**src/rtl/bcd_binary_seq.sv**
```systemverilog
// ---------------------------------------------------------------------------
// bcd_binary_seq
//
// Sequential BCD-to-binary converter. A packed DIGITS-digit BCD word is
// accepted over a valid/ready handshake and converted most-significant digit
// first by multiply-by-10 accumulate, one digit per clock. The binary result
// is offered on a second valid/ready handshake.
//
// Handshake semantics (both sides): a transfer happens on a rising clk edge
// where valid and ready are both 1. A producer holding valid keeps its data
// stable until the transfer. This block never drops out_valid without
// out_ready.
//
// Ports:
//   clk        in   rising-edge clock
//   rst_n      in   asynchronous, active-low reset
//   in_valid   in   bcd holds a word to convert
//   in_ready   out  block can accept a word (IDLE only)
//   bcd        in   packed BCD, digit DIGITS-1 in the MSBs
//   out_valid  out  bin/err hold a completed result (DONE only)
//   out_ready  in   consumer takes the result
//   bin        out  binary result, modulo 2^BIN_W
//   err        out  some input digit was >9 (only with BCD_DIGIT_CHECK_EN)
//   state_dbg  out  current FSM state (0=IDLE, 1=CONV, 2=DONE)
//
// Build option: define BCD_DIGIT_CHECK_EN to build the per-digit >9 check
// and the sticky error flag. Without it err is tied to 0 and digits >9 are
// simply accumulated as their numeric value.
// ---------------------------------------------------------------------------
module bcd_binary_seq #(
  parameter int DIGITS = 4,
  parameter int BIN_W  = 14
) (
  input  logic                  clk,
  input  logic                  rst_n,
  input  logic                  in_valid,
  output logic                  in_ready,
  input  logic [4*DIGITS-1:0]   bcd,
  output logic                  out_valid,
  input  logic                  out_ready,
  output logic [BIN_W-1:0]      bin,
  output logic                  err,
  output logic [1:0]            state_dbg
);

  typedef enum logic [1:0] {
    S_IDLE = 2'd0,
    S_CONV = 2'd1,
    S_DONE = 2'd2
  } state_e;

  // Counter only needs to index digits 0..DIGITS-1.
  localparam int CNT_W = (DIGITS > 1) ? $clog2(DIGITS) : 1;

  state_e              state_q, state_d;
  logic [4*DIGITS-1:0] sr_q, sr_d;
  logic [BIN_W-1:0]    acc_q, acc_d;
  logic [CNT_W-1:0]    cnt_q, cnt_d;
  logic [BIN_W-1:0]    bin_q, bin_d;

  logic [3:0]          digit;
  logic [BIN_W-1:0]    acc_step;
  logic                last_digit;

  assign digit      = sr_q[4*DIGITS-1 -: 4];
  // acc*10 + digit without a multiplier; wraps modulo 2^BIN_W.
  assign acc_step   = (acc_q << 3) + (acc_q << 1) + BIN_W'(digit);
  assign last_digit = (cnt_q == CNT_W'(DIGITS - 1));

  // ---------------- state register ----------------
  always_ff @(posedge clk or negedge rst_n) begin
    if (!rst_n) state_q <= S_IDLE;
    else        state_q <= state_d;
  end

  // ---------------- next-state logic ----------------
  always_comb begin
    state_d = state_q;
    case (state_q)
      S_IDLE:  if (in_valid)   state_d = S_CONV;
      S_CONV:  if (last_digit) state_d = S_DONE;
      S_DONE:  if (out_ready)  state_d = S_IDLE;
      default:                 state_d = S_IDLE;
    endcase
  end

  // ---------------- output logic ----------------
  always_comb begin
    in_ready  = (state_q == S_IDLE);
    out_valid = (state_q == S_DONE);
    state_dbg = state_q;
  end

  assign bin = bin_q;

  // ---------------- datapath ----------------
  always_comb begin
    sr_d  = sr_q;
    acc_d = acc_q;
    cnt_d = cnt_q;
    bin_d = bin_q;
    case (state_q)
      S_IDLE: begin
        if (in_valid) begin
          sr_d  = bcd;
          acc_d = '0;
          cnt_d = '0;
        end
      end
      S_CONV: begin
        acc_d = acc_step;
        sr_d  = sr_q << 4;
        cnt_d = last_digit ? '0 : cnt_q + CNT_W'(1);
        if (last_digit) bin_d = acc_step;
      end
      default: ;
    endcase
  end

  always_ff @(posedge clk or negedge rst_n) begin
    if (!rst_n) begin
      sr_q  <= '0;
      acc_q <= '0;
      cnt_q <= '0;
      bin_q <= '0;
    end else begin
      sr_q  <= sr_d;
      acc_q <= acc_d;
      cnt_q <= cnt_d;
      bin_q <= bin_d;
    end
  end

`ifdef BCD_DIGIT_CHECK_EN
  // Sticky flag collects any digit >9 seen during CONV; err is captured
  // together with bin so both stay stable through DONE.
  logic flag_q, flag_d;
  logic err_q, err_d;
  logic digit_bad;

  assign digit_bad = (digit > 4'd9);

  always_comb begin
    flag_d = flag_q;
    err_d  = err_q;
    case (state_q)
      S_IDLE: if (in_valid) flag_d = 1'b0;
      S_CONV: begin
        flag_d = flag_q | digit_bad;
        if (last_digit) err_d = flag_q | digit_bad;
      end
      default: ;
    endcase
  end

  always_ff @(posedge clk or negedge rst_n) begin
    if (!rst_n) begin
      flag_q <= 1'b0;
      err_q  <= 1'b0;
    end else begin
      flag_q <= flag_d;
      err_q  <= err_d;
    end
  end

  assign err = err_q;
`else
  assign err = 1'b0;
`endif

endmodule

```
**config.mk**
```make
export PLATFORM = asap7
export DESIGN_NAME = bcd_binary_seq
export DESIGN_NICKNAME = d
export VERILOG_FILES = /design/src/rtl/bcd_binary_seq.sv
export SDC_FILE = /design/constraint.sdc
export NUM_CORES = 1
export LEC_CHECK = 0
export BUFFER_PORTS_ARGS = -buffer_cell BUFx4_ASAP7_75t_R
export CORE_UTILIZATION = 45
export CORNER = WC
export CTS_BUF_LIST = BUFx2_ASAP7_75t_R
export DETAILED_ROUTE_END_ITERATION = 10
export GPL_ROUTABILITY_DRIVEN = 0
export PLACE_DENSITY = 0.65
export SYNTH_ARGS = -nofsm -noshare
export SYNTH_HDL_FRONTEND = slang
export SYNTH_SLANG_ARGS = --single-unit
export TNS_END_PERCENT = 1
```
**constraint.sdc**
```tcl
# times in ps, capacitances in fF
create_clock -name clk -period 1200 [get_ports clk]
set_input_delay 300 -clock clk [delete_from_list [all_inputs] [get_ports clk]]
set_output_delay 300 -clock clk [all_outputs]
set_load 5 [all_outputs]
```
**asap7_excerpts/config.mk**
```make
# Some lines of asap7/config.mk
# A value set with ?= is a default, which the design's own settings replace.
export DONT_USE_CELLS          = *x1p*_ASAP7* *xp*_ASAP7*
export DONT_USE_CELLS          += SDF* ICG*
export IO_PLACER_H             ?= M4
export IO_PLACER_V             ?= M5
export PLACE_DENSITY ?= 0.60
export MIN_ROUTING_LAYER       ?= M2
export MIN_CLK_ROUTING_LAYER   ?= M4
export MAX_ROUTING_LAYER       ?= M7
```
**asap7_excerpts/tech.lef**
```lef
# Some lines of asap7/lef/asap7_tech_1x_201209.lef
LAYER M1
  TYPE ROUTING ;
  DIRECTION VERTICAL ;
  PITCH 0.036 ;
  WIDTH 0.018 ;
END M1
LAYER M2
  TYPE ROUTING ;
  DIRECTION HORIZONTAL ;
  WIDTH 0.018 ;
  PITCH 0.045 0.036 ;
END M2
LAYER M3
  TYPE ROUTING ;
  DIRECTION VERTICAL ;
  PITCH 0.036 ;
  WIDTH 0.018 ;
END M3
LAYER M4
  TYPE ROUTING ;
  DIRECTION HORIZONTAL ;
  PITCH 0.048 ;
  WIDTH 0.024 ;
END M4
LAYER M5
  TYPE ROUTING ;
  DIRECTION VERTICAL ;
  PITCH 0.048 ;
  WIDTH 0.024 ;
END M5
LAYER M6
  TYPE ROUTING ;
  DIRECTION HORIZONTAL ;
  PITCH 0.064 ;
  WIDTH 0.032 ;
END M6
LAYER M7
  TYPE ROUTING ;
  DIRECTION VERTICAL ;
  PITCH 0.064 ;
  WIDTH 0.032 ;
  TYPE ROUTING ;
  DIRECTION VERTICAL ;
END M7
# Some lines of asap7/lef/asap7sc7p5t_28_R_1x_220121a.lef
SITE asap7sc7p5t
  CLASS CORE ;
  SIZE 0.054 BY 0.270 ;
END asap7sc7p5t
```
**asap7_excerpts/setRC.tcl**
```tcl
# Some lines of asap7/setRC.tcl
# Resistance in kohm and capacitance in fF, per um of wire. Final timing uses extracted values instead.
set_layer_rc -layer M2 -resistance 4.62311E-02 -capacitance 1.84542E-01
set_layer_rc -layer M3 -resistance 3.63251E-02 -capacitance 1.53955E-01
set_layer_rc -layer M4 -resistance 2.03083E-02 -capacitance 1.89434E-01
set_layer_rc -layer M5 -resistance 1.93005E-02 -capacitance 1.71593E-01
set_layer_rc -layer M6 -resistance 1.18619E-02 -capacitance 1.76146E-01
set_layer_rc -layer M7 -resistance 1.25311E-02 -capacitance 1.47030E-01
set_wire_rc -signal -resistance 3.23151E-02 -capacitance 1.73323E-01
set_wire_rc -clock -resistance 5.13971E-02 -capacitance 1.44549E-01
```
**asap7_excerpts/cells.lib**
```liberty
/* Parts of the Liberty data used for synthesis and timing (excerpt, values as in the source).
   Cells: for some kinds of gate, the type with the most instances after synthesis. It also covers
   part of the worst setup path after synthesis. Delay tables are given for some arcs of that path,
   cut to the rows and columns near its slews and loads. Where several tables fit an arc's edges,
   the slowest sets its delay; tables that set no delay on this path are left out. Further tables
   are examples, with their first few index points only. All files have the units and conditions of
   the first. Everything else is left out. */
/* asap7/lib/NLDM/asap7sc7p5t_AO_RVT_SS_nldm_211120.lib.gz */
library (asap7sc7p5t_AO_RVT_SS_nldm_211120) {
  delay_model : table_lookup;
  capacitive_load_unit (1,ff);
  leakage_power_unit : "1pW";
  time_unit : "1ps";
  voltage_unit : "1V";
  nom_temperature : 100;
  nom_voltage : 0.63;
  operating_conditions (PVT_0P63V_100C) {
    process : 1;
    temperature : 100;
    voltage : 0.63;
  }
  lu_table_template (delay_template_7x7_x1) {
    variable_1 : input_net_transition;
    variable_2 : total_output_net_capacitance;
  }
  cell (AO21x1_ASAP7_75t_R) {
    area : 0.08748;
    leakage_power () {
      value : 1595.57;
    }
    pin (Y) {
      direction : output;
      function : "(A1 * A2) + (B)";
    }
    pin (A1) {
      direction : input;
      capacitance : 0.514506;
      rise_capacitance : 0.514506;
      fall_capacitance : 0.50706;
    }
    pin (A2) {
      direction : input;
      capacitance : 0.528252;
      rise_capacitance : 0.528014;
      fall_capacitance : 0.528252;
    }
    pin (B) {
      direction : input;
      capacitance : 0.529141;
      rise_capacitance : 0.525341;
      fall_capacitance : 0.529141;
    }
  }
  cell (AO32x1_ASAP7_75t_R) {
    area : 0.11664;
    pin (Y) {
      direction : output;
      function : "(A1 * A2 * A3) + (B1 * B2)";
      timing () {
        related_pin : "A3";
        timing_sense : positive_unate;
        timing_type : combinational;
        when : "(A1 * A2 * B1 * !B2)";
        cell_rise (delay_template_7x7_x1) {
          index_1 ("10, 20, 40");
          index_2 ("0.72, 1.44");
          values ( \
            "34.5884, 40.4984", \
            "36.7287, 42.633", \
            "40.5242, 46.4387" \
          );
        }
      }
    }
    pin (A1) {
      direction : input;
      capacitance : 0.466978;
      rise_capacitance : 0.464106;
      fall_capacitance : 0.466978;
    }
    pin (A2) {
      direction : input;
      capacitance : 0.382854;
      rise_capacitance : 0.382854;
      fall_capacitance : 0.380172;
    }
    pin (A3) {
      direction : input;
      capacitance : 0.431154;
      rise_capacitance : 0.431154;
      fall_capacitance : 0.427334;
    }
    pin (B1) {
      direction : input;
      capacitance : 0.415392;
      rise_capacitance : 0.415392;
      fall_capacitance : 0.415157;
    }
    pin (B2) {
      direction : input;
      capacitance : 0.373094;
      rise_capacitance : 0.373094;
      fall_capacitance : 0.368904;
    }
  }
}
/* asap7/lib/NLDM/asap7sc7p5t_INVBUF_RVT_SS_nldm_220122.lib.gz */
library (asap7sc7p5t_INVBUF_RVT_SS_nldm_211120) {
  lu_table_template (delay_template_7x7_x1) {
    variable_1 : input_net_transition;
    variable_2 : total_output_net_capacitance;
  }
  cell (BUFx2_ASAP7_75t_R) {
    area : 0.0729;
    leakage_power () {
      value : 1885.9;
    }
    pin (Y) {
      direction : output;
      function : "A";
    }
    pin (A) {
      direction : input;
      capacitance : 0.5065;
      rise_capacitance : 0.5065;
      fall_capacitance : 0.506375;
    }
  }
  cell (BUFx3_ASAP7_75t_R) {
    area : 0.08748;
    pin (Y) {
      direction : output;
      function : "A";
      timing () {
        related_pin : "A";
        timing_sense : positive_unate;
        timing_type : combinational;
        cell_rise (delay_template_7x7_x1) {
          index_1 ("20, 40, 80");
          index_2 ("1.44, 2.88, 5.76");
          values ( \
            "27.1431, 30.8771, 37.5719", \
            "33.8486, 37.6256, 44.2903", \
            "43.5504, 47.4832, 54.324" \
          );
        }
      }
    }
    pin (A) {
      direction : input;
      capacitance : 0.587707;
      rise_capacitance : 0.587656;
      fall_capacitance : 0.587707;
    }
  }
  cell (INVx1_ASAP7_75t_R) {
    area : 0.04374;
    leakage_power () {
      value : 707.158;
    }
    pin (Y) {
      direction : output;
      function : "!A";
    }
    pin (A) {
      direction : input;
      capacitance : 0.578766;
      rise_capacitance : 0.578766;
      fall_capacitance : 0.578112;
    }
  }
}
/* asap7/lib/NLDM/asap7sc7p5t_OA_RVT_SS_nldm_211120.lib.gz */
library (asap7sc7p5t_OA_RVT_SS_nldm_211120) {
  lu_table_template (delay_template_7x7_x1) {
    variable_1 : input_net_transition;
    variable_2 : total_output_net_capacitance;
  }
  cell (OA21x2_ASAP7_75t_R) {
    area : 0.10206;
    pin (Y) {
      direction : output;
      function : "(A1 * B) + (A2 * B)";
      timing () {
        related_pin : "A2";
        timing_sense : positive_unate;
        timing_type : combinational;
        cell_rise (delay_template_7x7_x1) {
          index_1 ("10, 20");
          index_2 ("1.44, 2.88, 5.76");
          values ( \
            "31.1378, 36.9426, 47.0642", \
            "34.4244, 40.1702, 50.2731" \
          );
        }
      }
    }
    pin (A1) {
      direction : input;
      capacitance : 0.513005;
      rise_capacitance : 0.508331;
      fall_capacitance : 0.513005;
    }
    pin (A2) {
      direction : input;
      capacitance : 0.542924;
      rise_capacitance : 0.542924;
      fall_capacitance : 0.542145;
    }
    pin (B) {
      direction : input;
      capacitance : 0.531608;
      rise_capacitance : 0.531608;
      fall_capacitance : 0.525547;
    }
  }
  cell (OA31x2_ASAP7_75t_R) {
    area : 0.2187;
    pin (Y) {
      direction : output;
      function : "(A1 * B1) + (A2 * B1) + (A3 * B1)";
      timing () {
        related_pin : "A1";
        timing_sense : positive_unate;
        timing_type : combinational;
        cell_rise (delay_template_7x7_x1) {
          index_1 ("20, 40, 80");
          index_2 ("2.88, 5.76");
          values ( \
            "50.4466, 61.1703", \
            "57.365, 68.0816", \
            "70.0246, 80.8085" \
          );
        }
      }
    }
    pin (A1) {
      direction : input;
      capacitance : 0.82115;
      rise_capacitance : 0.811199;
      fall_capacitance : 0.82115;
    }
    pin (A2) {
      direction : input;
      capacitance : 0.825409;
      rise_capacitance : 0.817764;
      fall_capacitance : 0.825409;
    }
    pin (A3) {
      direction : input;
      capacitance : 1.00409;
      rise_capacitance : 1.00409;
      fall_capacitance : 1.00095;
    }
    pin (B1) {
      direction : input;
      capacitance : 0.466158;
      rise_capacitance : 0.466158;
      fall_capacitance : 0.460457;
    }
  }
}
/* asap7/lib/NLDM/asap7sc7p5t_SEQ_RVT_SS_nldm_220123.lib */
library (asap7sc7p5t_SEQ_RVT_SS_nldm_220123) {
  lu_table_template (delay_template_7x7) {
    variable_1 : input_net_transition;
    variable_2 : total_output_net_capacitance;
  }
  power_lut_template (passive_power_template_7x1) {
    variable_1 : input_transition_time;
  }
  cell (DFFASRHQNx1_ASAP7_75t_R) {
    area : 0.37908;
    leakage_power () {
      value : 4004.39;
    }
    pin (QN) {
      direction : output;
      function : "IQN";
      timing () {
        related_pin : "CLK";
        timing_sense : non_unate;
        timing_type : rising_edge;
        cell_fall (delay_template_7x7) {
          index_1 ("5, 10, 20");
          index_2 ("2.88, 5.76");
          values ( \
            "103.894, 124.444", \
            "105.75, 126.286", \
            "109.433, 129.978" \
          );
        }
      }
    }
    pin (CLK) {
      direction : input;
      capacitance : 0.433982;
      rise_capacitance : 0.433982;
      fall_capacitance : 0.433396;
      internal_power () {
        when : "(!D * !RESETN * !SETN * !QN)";
        rise_power (passive_power_template_7x1) {
          index_1 ("5, 10");
          values ( \
            "0.212268, 0.210696" \
          );
        }
      }
    }
    pin (D) {
      direction : input;
      capacitance : 0.527811;
      rise_capacitance : 0.527811;
      fall_capacitance : 0.521693;
    }
    pin (RESETN) {
      direction : input;
      capacitance : 0.704025;
      rise_capacitance : 0.704025;
      fall_capacitance : 0.701066;
    }
    pin (SETN) {
      direction : input;
      capacitance : 1.02641;
      rise_capacitance : 1.02641;
      fall_capacitance : 1.0259;
    }
    ff (IQN,IQNN) {
      clear : "!SETN";
      clocked_on : "CLK";
      next_state : "!D";
      preset : "!RESETN";
    }
  }
}
/* asap7/lib/NLDM/asap7sc7p5t_SIMPLE_RVT_SS_nldm_211120.lib.gz */
library (asap7sc7p5t_SIMPLE_RVT_SS_nldm_211120) {
  lu_table_template (delay_template_7x7_x1) {
    variable_1 : input_net_transition;
    variable_2 : total_output_net_capacitance;
  }
  cell (FAx1_ASAP7_75t_R) {
    area : 0.20412;
    pin (CON) {
      direction : output;
      function : "(!A * !B) + (!A * !CI) + (!B * !CI)";
    }
    pin (SN) {
      direction : output;
      function : "(A * B * !CI) + (A * !B * CI) + (!A * B * CI) + (!A * !B * !CI)";
      timing () {
        related_pin : "CON";
        timing_sense : negative_unate;
        timing_type : combinational_fall;
        when : "(A * B * !CI)";
        cell_fall (delay_template_7x7_x1) {
          index_1 ("80, 160");
          index_2 ("1.44, 2.88");
          values ( \
            "40.5144, 53.7964", \
            "54.2927, 72.6105" \
          );
        }
      }
    }
    pin (A) {
      direction : input;
      capacitance : 1.68142;
      rise_capacitance : 1.68142;
      fall_capacitance : 1.67812;
    }
    pin (B) {
      direction : input;
      capacitance : 1.83977;
      rise_capacitance : 1.83875;
      fall_capacitance : 1.83977;
    }
    pin (CI) {
      direction : input;
      capacitance : 1.3961;
      rise_capacitance : 1.3915;
      fall_capacitance : 1.3961;
    }
  }
  cell (NAND2x1_ASAP7_75t_R) {
    area : 0.08748;
    leakage_power () {
      value : 1019.9;
    }
    pin (Y) {
      direction : output;
      function : "(!A) + (!B)";
    }
    pin (A) {
      direction : input;
      capacitance : 0.924899;
      rise_capacitance : 0.924899;
      fall_capacitance : 0.89242;
    }
    pin (B) {
      direction : input;
      capacitance : 0.924444;
      rise_capacitance : 0.924352;
      fall_capacitance : 0.924444;
    }
  }
  cell (XNOR2x1_ASAP7_75t_R) {
    area : 0.17496;
    pin (Y) {
      direction : output;
      function : "(A * B) + (!A * !B)";
      timing () {
        related_pin : "A";
        timing_sense : positive_unate;
        timing_type : combinational;
        when : "B";
        cell_rise (delay_template_7x7_x1) {
          index_1 ("40, 80");
          index_2 ("0.72, 1.44");
          values ( \
            "38.2781, 41.4944", \
            "47.9621, 51.3256" \
          );
        }
      }
    }
    pin (A) {
      direction : input;
      capacitance : 1.3931;
      rise_capacitance : 1.38115;
      fall_capacitance : 1.3931;
    }
    pin (B) {
      direction : input;
      capacitance : 1.40192;
      rise_capacitance : 1.39616;
      fall_capacitance : 1.40192;
    }
  }
}
```
Use of the excerpt's cells after synthesis
Instances and area: DFFASRHQNx1 (count 47, area 17.817 um^2); INVx1 (count 40, area 1.750 um^2); NAND2x1 (count 25, area 2.187 um^2); AO21x1 (count 21, area 1.837 um^2); BUFx2 (count 21, area 1.531 um^2); OA21x2 (count 14, area 1.429 um^2); AO32x1 (count 10, area 1.166 um^2); XNOR2x1 (count 6, area 1.050 um^2); BUFx3 (count 4, area 0.350 um^2); FAx1 (count 3, area 0.612 um^2); OA31x2 (count 1, area 0.219 um^2); other types (29) (count 156, area 18.138 um^2); total (count 348, area 48.085 um^2).

Cell delays on the worst setup path before layout
Ideal clock, no wire load.

Path kind: register to register. Clock arrival at the launching flip-flop: 0.0 ps.

Arc by arc: DFFASRHQNx1 (arc CLK -> QN, edge in and out rise -> fall, input transition 0.0 ps, load capacitance 4.67 fF, cell delay 114.8 ps, arrival at the output 114.8 ps); FAx1 (arc B -> CON, edge in and out fall -> rise, input transition 76.8 ps, load capacitance 2.83 fF, cell delay 80.4 ps, arrival at the output 195.2 ps); FAx1 (arc CON -> SN, edge in and out rise -> fall, input transition 116.8 ps, load capacitance 2.21 fF, cell delay 55.2 ps, arrival at the output 250.4 ps); FAx1 (arc CI -> CON, edge in and out fall -> rise, input transition 82.5 ps, load capacitance 2.96 fF, cell delay 80.6 ps, arrival at the output 331.0 ps); OA21x2 (arc A1 -> Y, edge in and out rise -> rise, input transition 121.9 ps, load capacitance 0.54 fF, cell delay 56.0 ps, arrival at the output 386.9 ps); OA21x2 (arc A2 -> Y, edge in and out rise -> rise, input transition 17.1 ps, load capacitance 0.46 fF, cell delay 29.5 ps, arrival at the output 416.5 ps); OA22x2 (arc B1 -> Y, edge in and out rise -> rise, input transition 13.6 ps, load capacitance 2.22 fF, cell delay 37.6 ps, arrival at the output 454.1 ps); OA31x2 (arc A1 -> Y, edge in and out rise -> rise, input transition 25.4 ps, load capacitance 4.23 fF, cell delay 57.3 ps, arrival at the output 511.4 ps); XNOR2x1 (arc A -> Y, edge in and out rise -> rise, input transition 40.2 ps, load capacitance 0.96 fF, cell delay 39.4 ps, arrival at the output 550.8 ps); AO32x1 (arc A3 -> Y, edge in and out rise -> rise, input transition 30.8 ps, load capacitance 0.59 fF, cell delay 37.7 ps, arrival at the output 588.5 ps); BUFx3 (arc A -> Y, edge in and out rise -> rise, input transition 20.4 ps, load capacitance 0.53 fF, cell delay 24.9 ps, arrival at the output 613.4 ps).

Arrival time: 613.4 ps. Required time: 1167.0 ps. Path slack: 553.6 ps.

==> results.sh <==
export IMPL_crit_required_ps=1260
export IMPL_via_per_inst=6.51
export IMPL_crit_fanout=8
export IMPL_cts_buffers_inserted=5
export IMPL_grt_pass1_wl_mm=1.37
export IMPL_rr_worst_depth=8
export IMPL_regToRegSetupSlack_ps=490
export IMPL_grtUsageTotal=0.0685
export IMPL_slew_violations=0
export IMPL_cts_tree="built"
export IMPL_min_period_over_period=0.592
export IMPL_cts_hold_repair_buffers=0
export IMPL_clk_latency_ps=85
export IMPL_core_area_um2=102
export IMPL_dieArea_um2=152
export IMPL_path_class="register to register"
export IMPL_num_io_pins=39
export IMPL_netlist_top_cells_count="DFFASRHQNx1, INVx1, NAND2x1"
export IMPL_r2r_start="acc_q[2]$_DFFE_PN0P_"
export IMPL_cts_sinks=47
export IMPL_yosys_area_top_type="DFFASRHQNx1"
export IMPL_timing_fmax_mhz=1410
export IMPL_drt_first_pass_iters=4
export IMPL_rsz0062_at_grt="false"
export IMPL_wl_m4_um=64
export IMPL_top_layer="M5"
export IMPL_synth_fa_ha_area_frac=0.0264
export IMPL_ctsHtreeMaxLevel=2
export IMPL_slew_headroom=0.207
export IMPL_root_buffer="BUFx2"
export IMPL_status="completed"
export IMPL_final_antenna_net_count=0
export IMPL_n_fill_cell=560
export IMPL_area_delta_synth_final_pct=12.1
export IMPL_synth_cell_types=40
export IMPL_synth_cells=348
export IMPL_synth_xor_area_frac=0.0955
export IMPL_synth_ff_type="DFFASRHQNx1"
export IMPL_setup_viol=0
export IMPL_yosys_area_share_simple=0.177
export IMPL_num_nets_final=433
export IMPL_num_rows=37
export IMPL_finalHoldWorstSlack_ps=80.3
export IMPL_reg2reg_to="acc_q[10]$_DFFE_PN0P_"
export IMPL_critPathArrivalTime_ps=770
export IMPL_vias=3149
export IMPL_fin_crit_ps=710
export IMPL_maxCapViolCount=0
export IMPL_cp_slowest_cell="FAx1"
export IMPL_async_reset_ff_frac=1.00
export IMPL_critical_path_max_stage_delay_ps=157
export IMPL_hp_start="sr_q[9]$_DFFE_PN0P_"
export IMPL_die_width_um=12.3
export IMPL_min_path_type="register to register"
export IMPL_grt_pass1_vias=2945
export IMPL_routedWlPerCell_um=1.71
export IMPL_clkTransAtPathRegs_ps=67
export IMPL_min_path_cells=1
export IMPL_ys_warnings_count=1
export IMPL_drc=0
export IMPL_cp_start_kind="register"
export IMPL_dp_hpwl_um=606
export IMPL_route_m3_wl_um=419
export IMPL_yosysMostFrequentCell="DFFASRHQNx1"
export IMPL_min_to="sr_q[9]$_DFFE_PN0P_"
export IMPL_seq_area_um2=17.8
export IMPL_yosys_area_top_type_share=0.371
export IMPL_path_cells="FAx1 -> FAx1 -> OA21x2 -> OA21x2 -> OA22x2 -> OA31x2 -> XNOR2x1 -> AO32x1"
export IMPL_critPathCaptureType="register"
export IMPL_cts_setup_buffers=0
export IMPL_drive_gt1_frac=0.312
export IMPL_netlist_area_um2=48.1
export IMPL_drt_iter0_markers=74
export IMPL_start_util=0.469
export IMPL_ys_ff_latch=47
export IMPL_hold_viol=0
export IMPL_die_h_um=12.3
export IMPL_clock_path_buffers=2
export IMPL_synth_comb_area_leader="compound AO/OA/AOI/OAI gates"
export IMPL_grt_max_degree=48
export IMPL_worstMarginPinSlew_ps=254
export IMPL_synth_seq_area_share=0.371
export IMPL_drt_m2_wl_um=323
export IMPL_grt_overflow=0
export IMPL_synth_compound_area_share=0.231
export IMPL_finalWirelength_um=828
export IMPL_antenna_cells=0
export IMPL_syn_avg_cell_area_um2=0.138
export IMPL_io_buffer_count=37
export IMPL_synthTopCellsByArea="DFFASRHQNx1, XNOR2x2, NAND2x1"
export IMPL_finalSetupTns_ps=0
export IMPL_multi_input_area_um2=25.5
export IMPL_cts_resized=0
export IMPL_skew_ps=9.06
-- flip-flops by register name, indices dropped and copies added (netlist names) --
register,flops
acc_q,13
cnt_q,2
state_dbg,2
sr_q,16
bin,14
-- area by class of cell --
| cell class | instances | share of cell area |
|---|---|---|
| flip-flops and latches | 47 | 0.331 |
| repair buffers | 39 | 0.0728 |
| inverters | 42 | 0.0346 |
| well taps | 74 | 0.0400 |
| tie cells | 48 | 0.0390 |
| clock inverters | 2 | 0.00298 |
| multi-input cells | 227 | 0.473 |
| clock buffers | 5 | 0.00676 |
-- per-layer routing --
layer | up-vias | global-route usage
M1 | 1220 | -
M2 | 1758 | 0.153
M3 | 149 | 0.140
M4 | 22 | 0.0249
M5 | 0 | 0.0169
M6 | 0 | 0
M7 | - | 0
-- per-stage QoR --
step,worst slack (ps),cells,util,cell area (um^2)
floorplan,554,394,-,50.1
global placement,523,477,0.521,53.4
detailed placement,505,477,0.521,53.4
CTS,497,484,0.526,53.9
global route,466,484,0.526,53.9
finish,490,484,0.526,53.9
-- logic make-up (layout without fill, tap and decap cells) --
kind of cell | count (synthesis) | count (layout)
buffers and inverters | 72 | 88
xor gates and xnor gates | 28 | 28
adders and majority gates | 8 | 8
and+or+nand+nor | 95 | 95
other | 2 | 48
AOI/OAI and AO/OA | 96 | 96
DFF | 47 | 47
-- critical path: cells and delay by family, from the launching register on --
| family | cells | cell delay [ps] |
|---|---|---|
| compound gates | 5 | 230 |
| xor+xnor | 1 | 42 |
| fa+ha+maj | 2 | 257 |
| flops | 1 | 155 |
-- placed cells by master, fill, tap and decap left out, types with 7 or more instances in the layout --
cell type	instances
DFFASRHQNx1	47
TIEHIx1	47
INVx1	40
BUFx4	37
NAND2x1	25
AO21x1	21
NOR2x1	17
AOI21x1	17
XNOR2x2	16
OA211x2	15
OR3x1	15
OA21x2	14
AND3x1	13
AND2x2	12
AO32x1	10
OAI22x1	8
BUFx2	7
-- how the worst max path moves through the flow --
stage | start | to
after floorplan | acc_q[0]$_DFFE_PN0P_ | acc_q[10]$_DFFE_PN0P_
after global routing | acc_q[2]$_DFFE_PN0P_ | acc_q[10]$_DFFE_PN0P_
after detailed placement | acc_q[2]$_DFFE_PN0P_ | acc_q[10]$_DFFE_PN0P_
after global placement | acc_q[2]$_DFFE_PN0P_ | acc_q[10]$_DFFE_PN0P_
after CTS | acc_q[2]$_DFFE_PN0P_ | acc_q[10]$_DFFE_PN0P_
final | acc_q[2]$_DFFE_PN0P_ | acc_q[10]$_DFFE_PN0P_
Power is left out: the tool's default activity adds up to more than one toggle a clock period on the data nets, which glitch-free logic cannot reach.
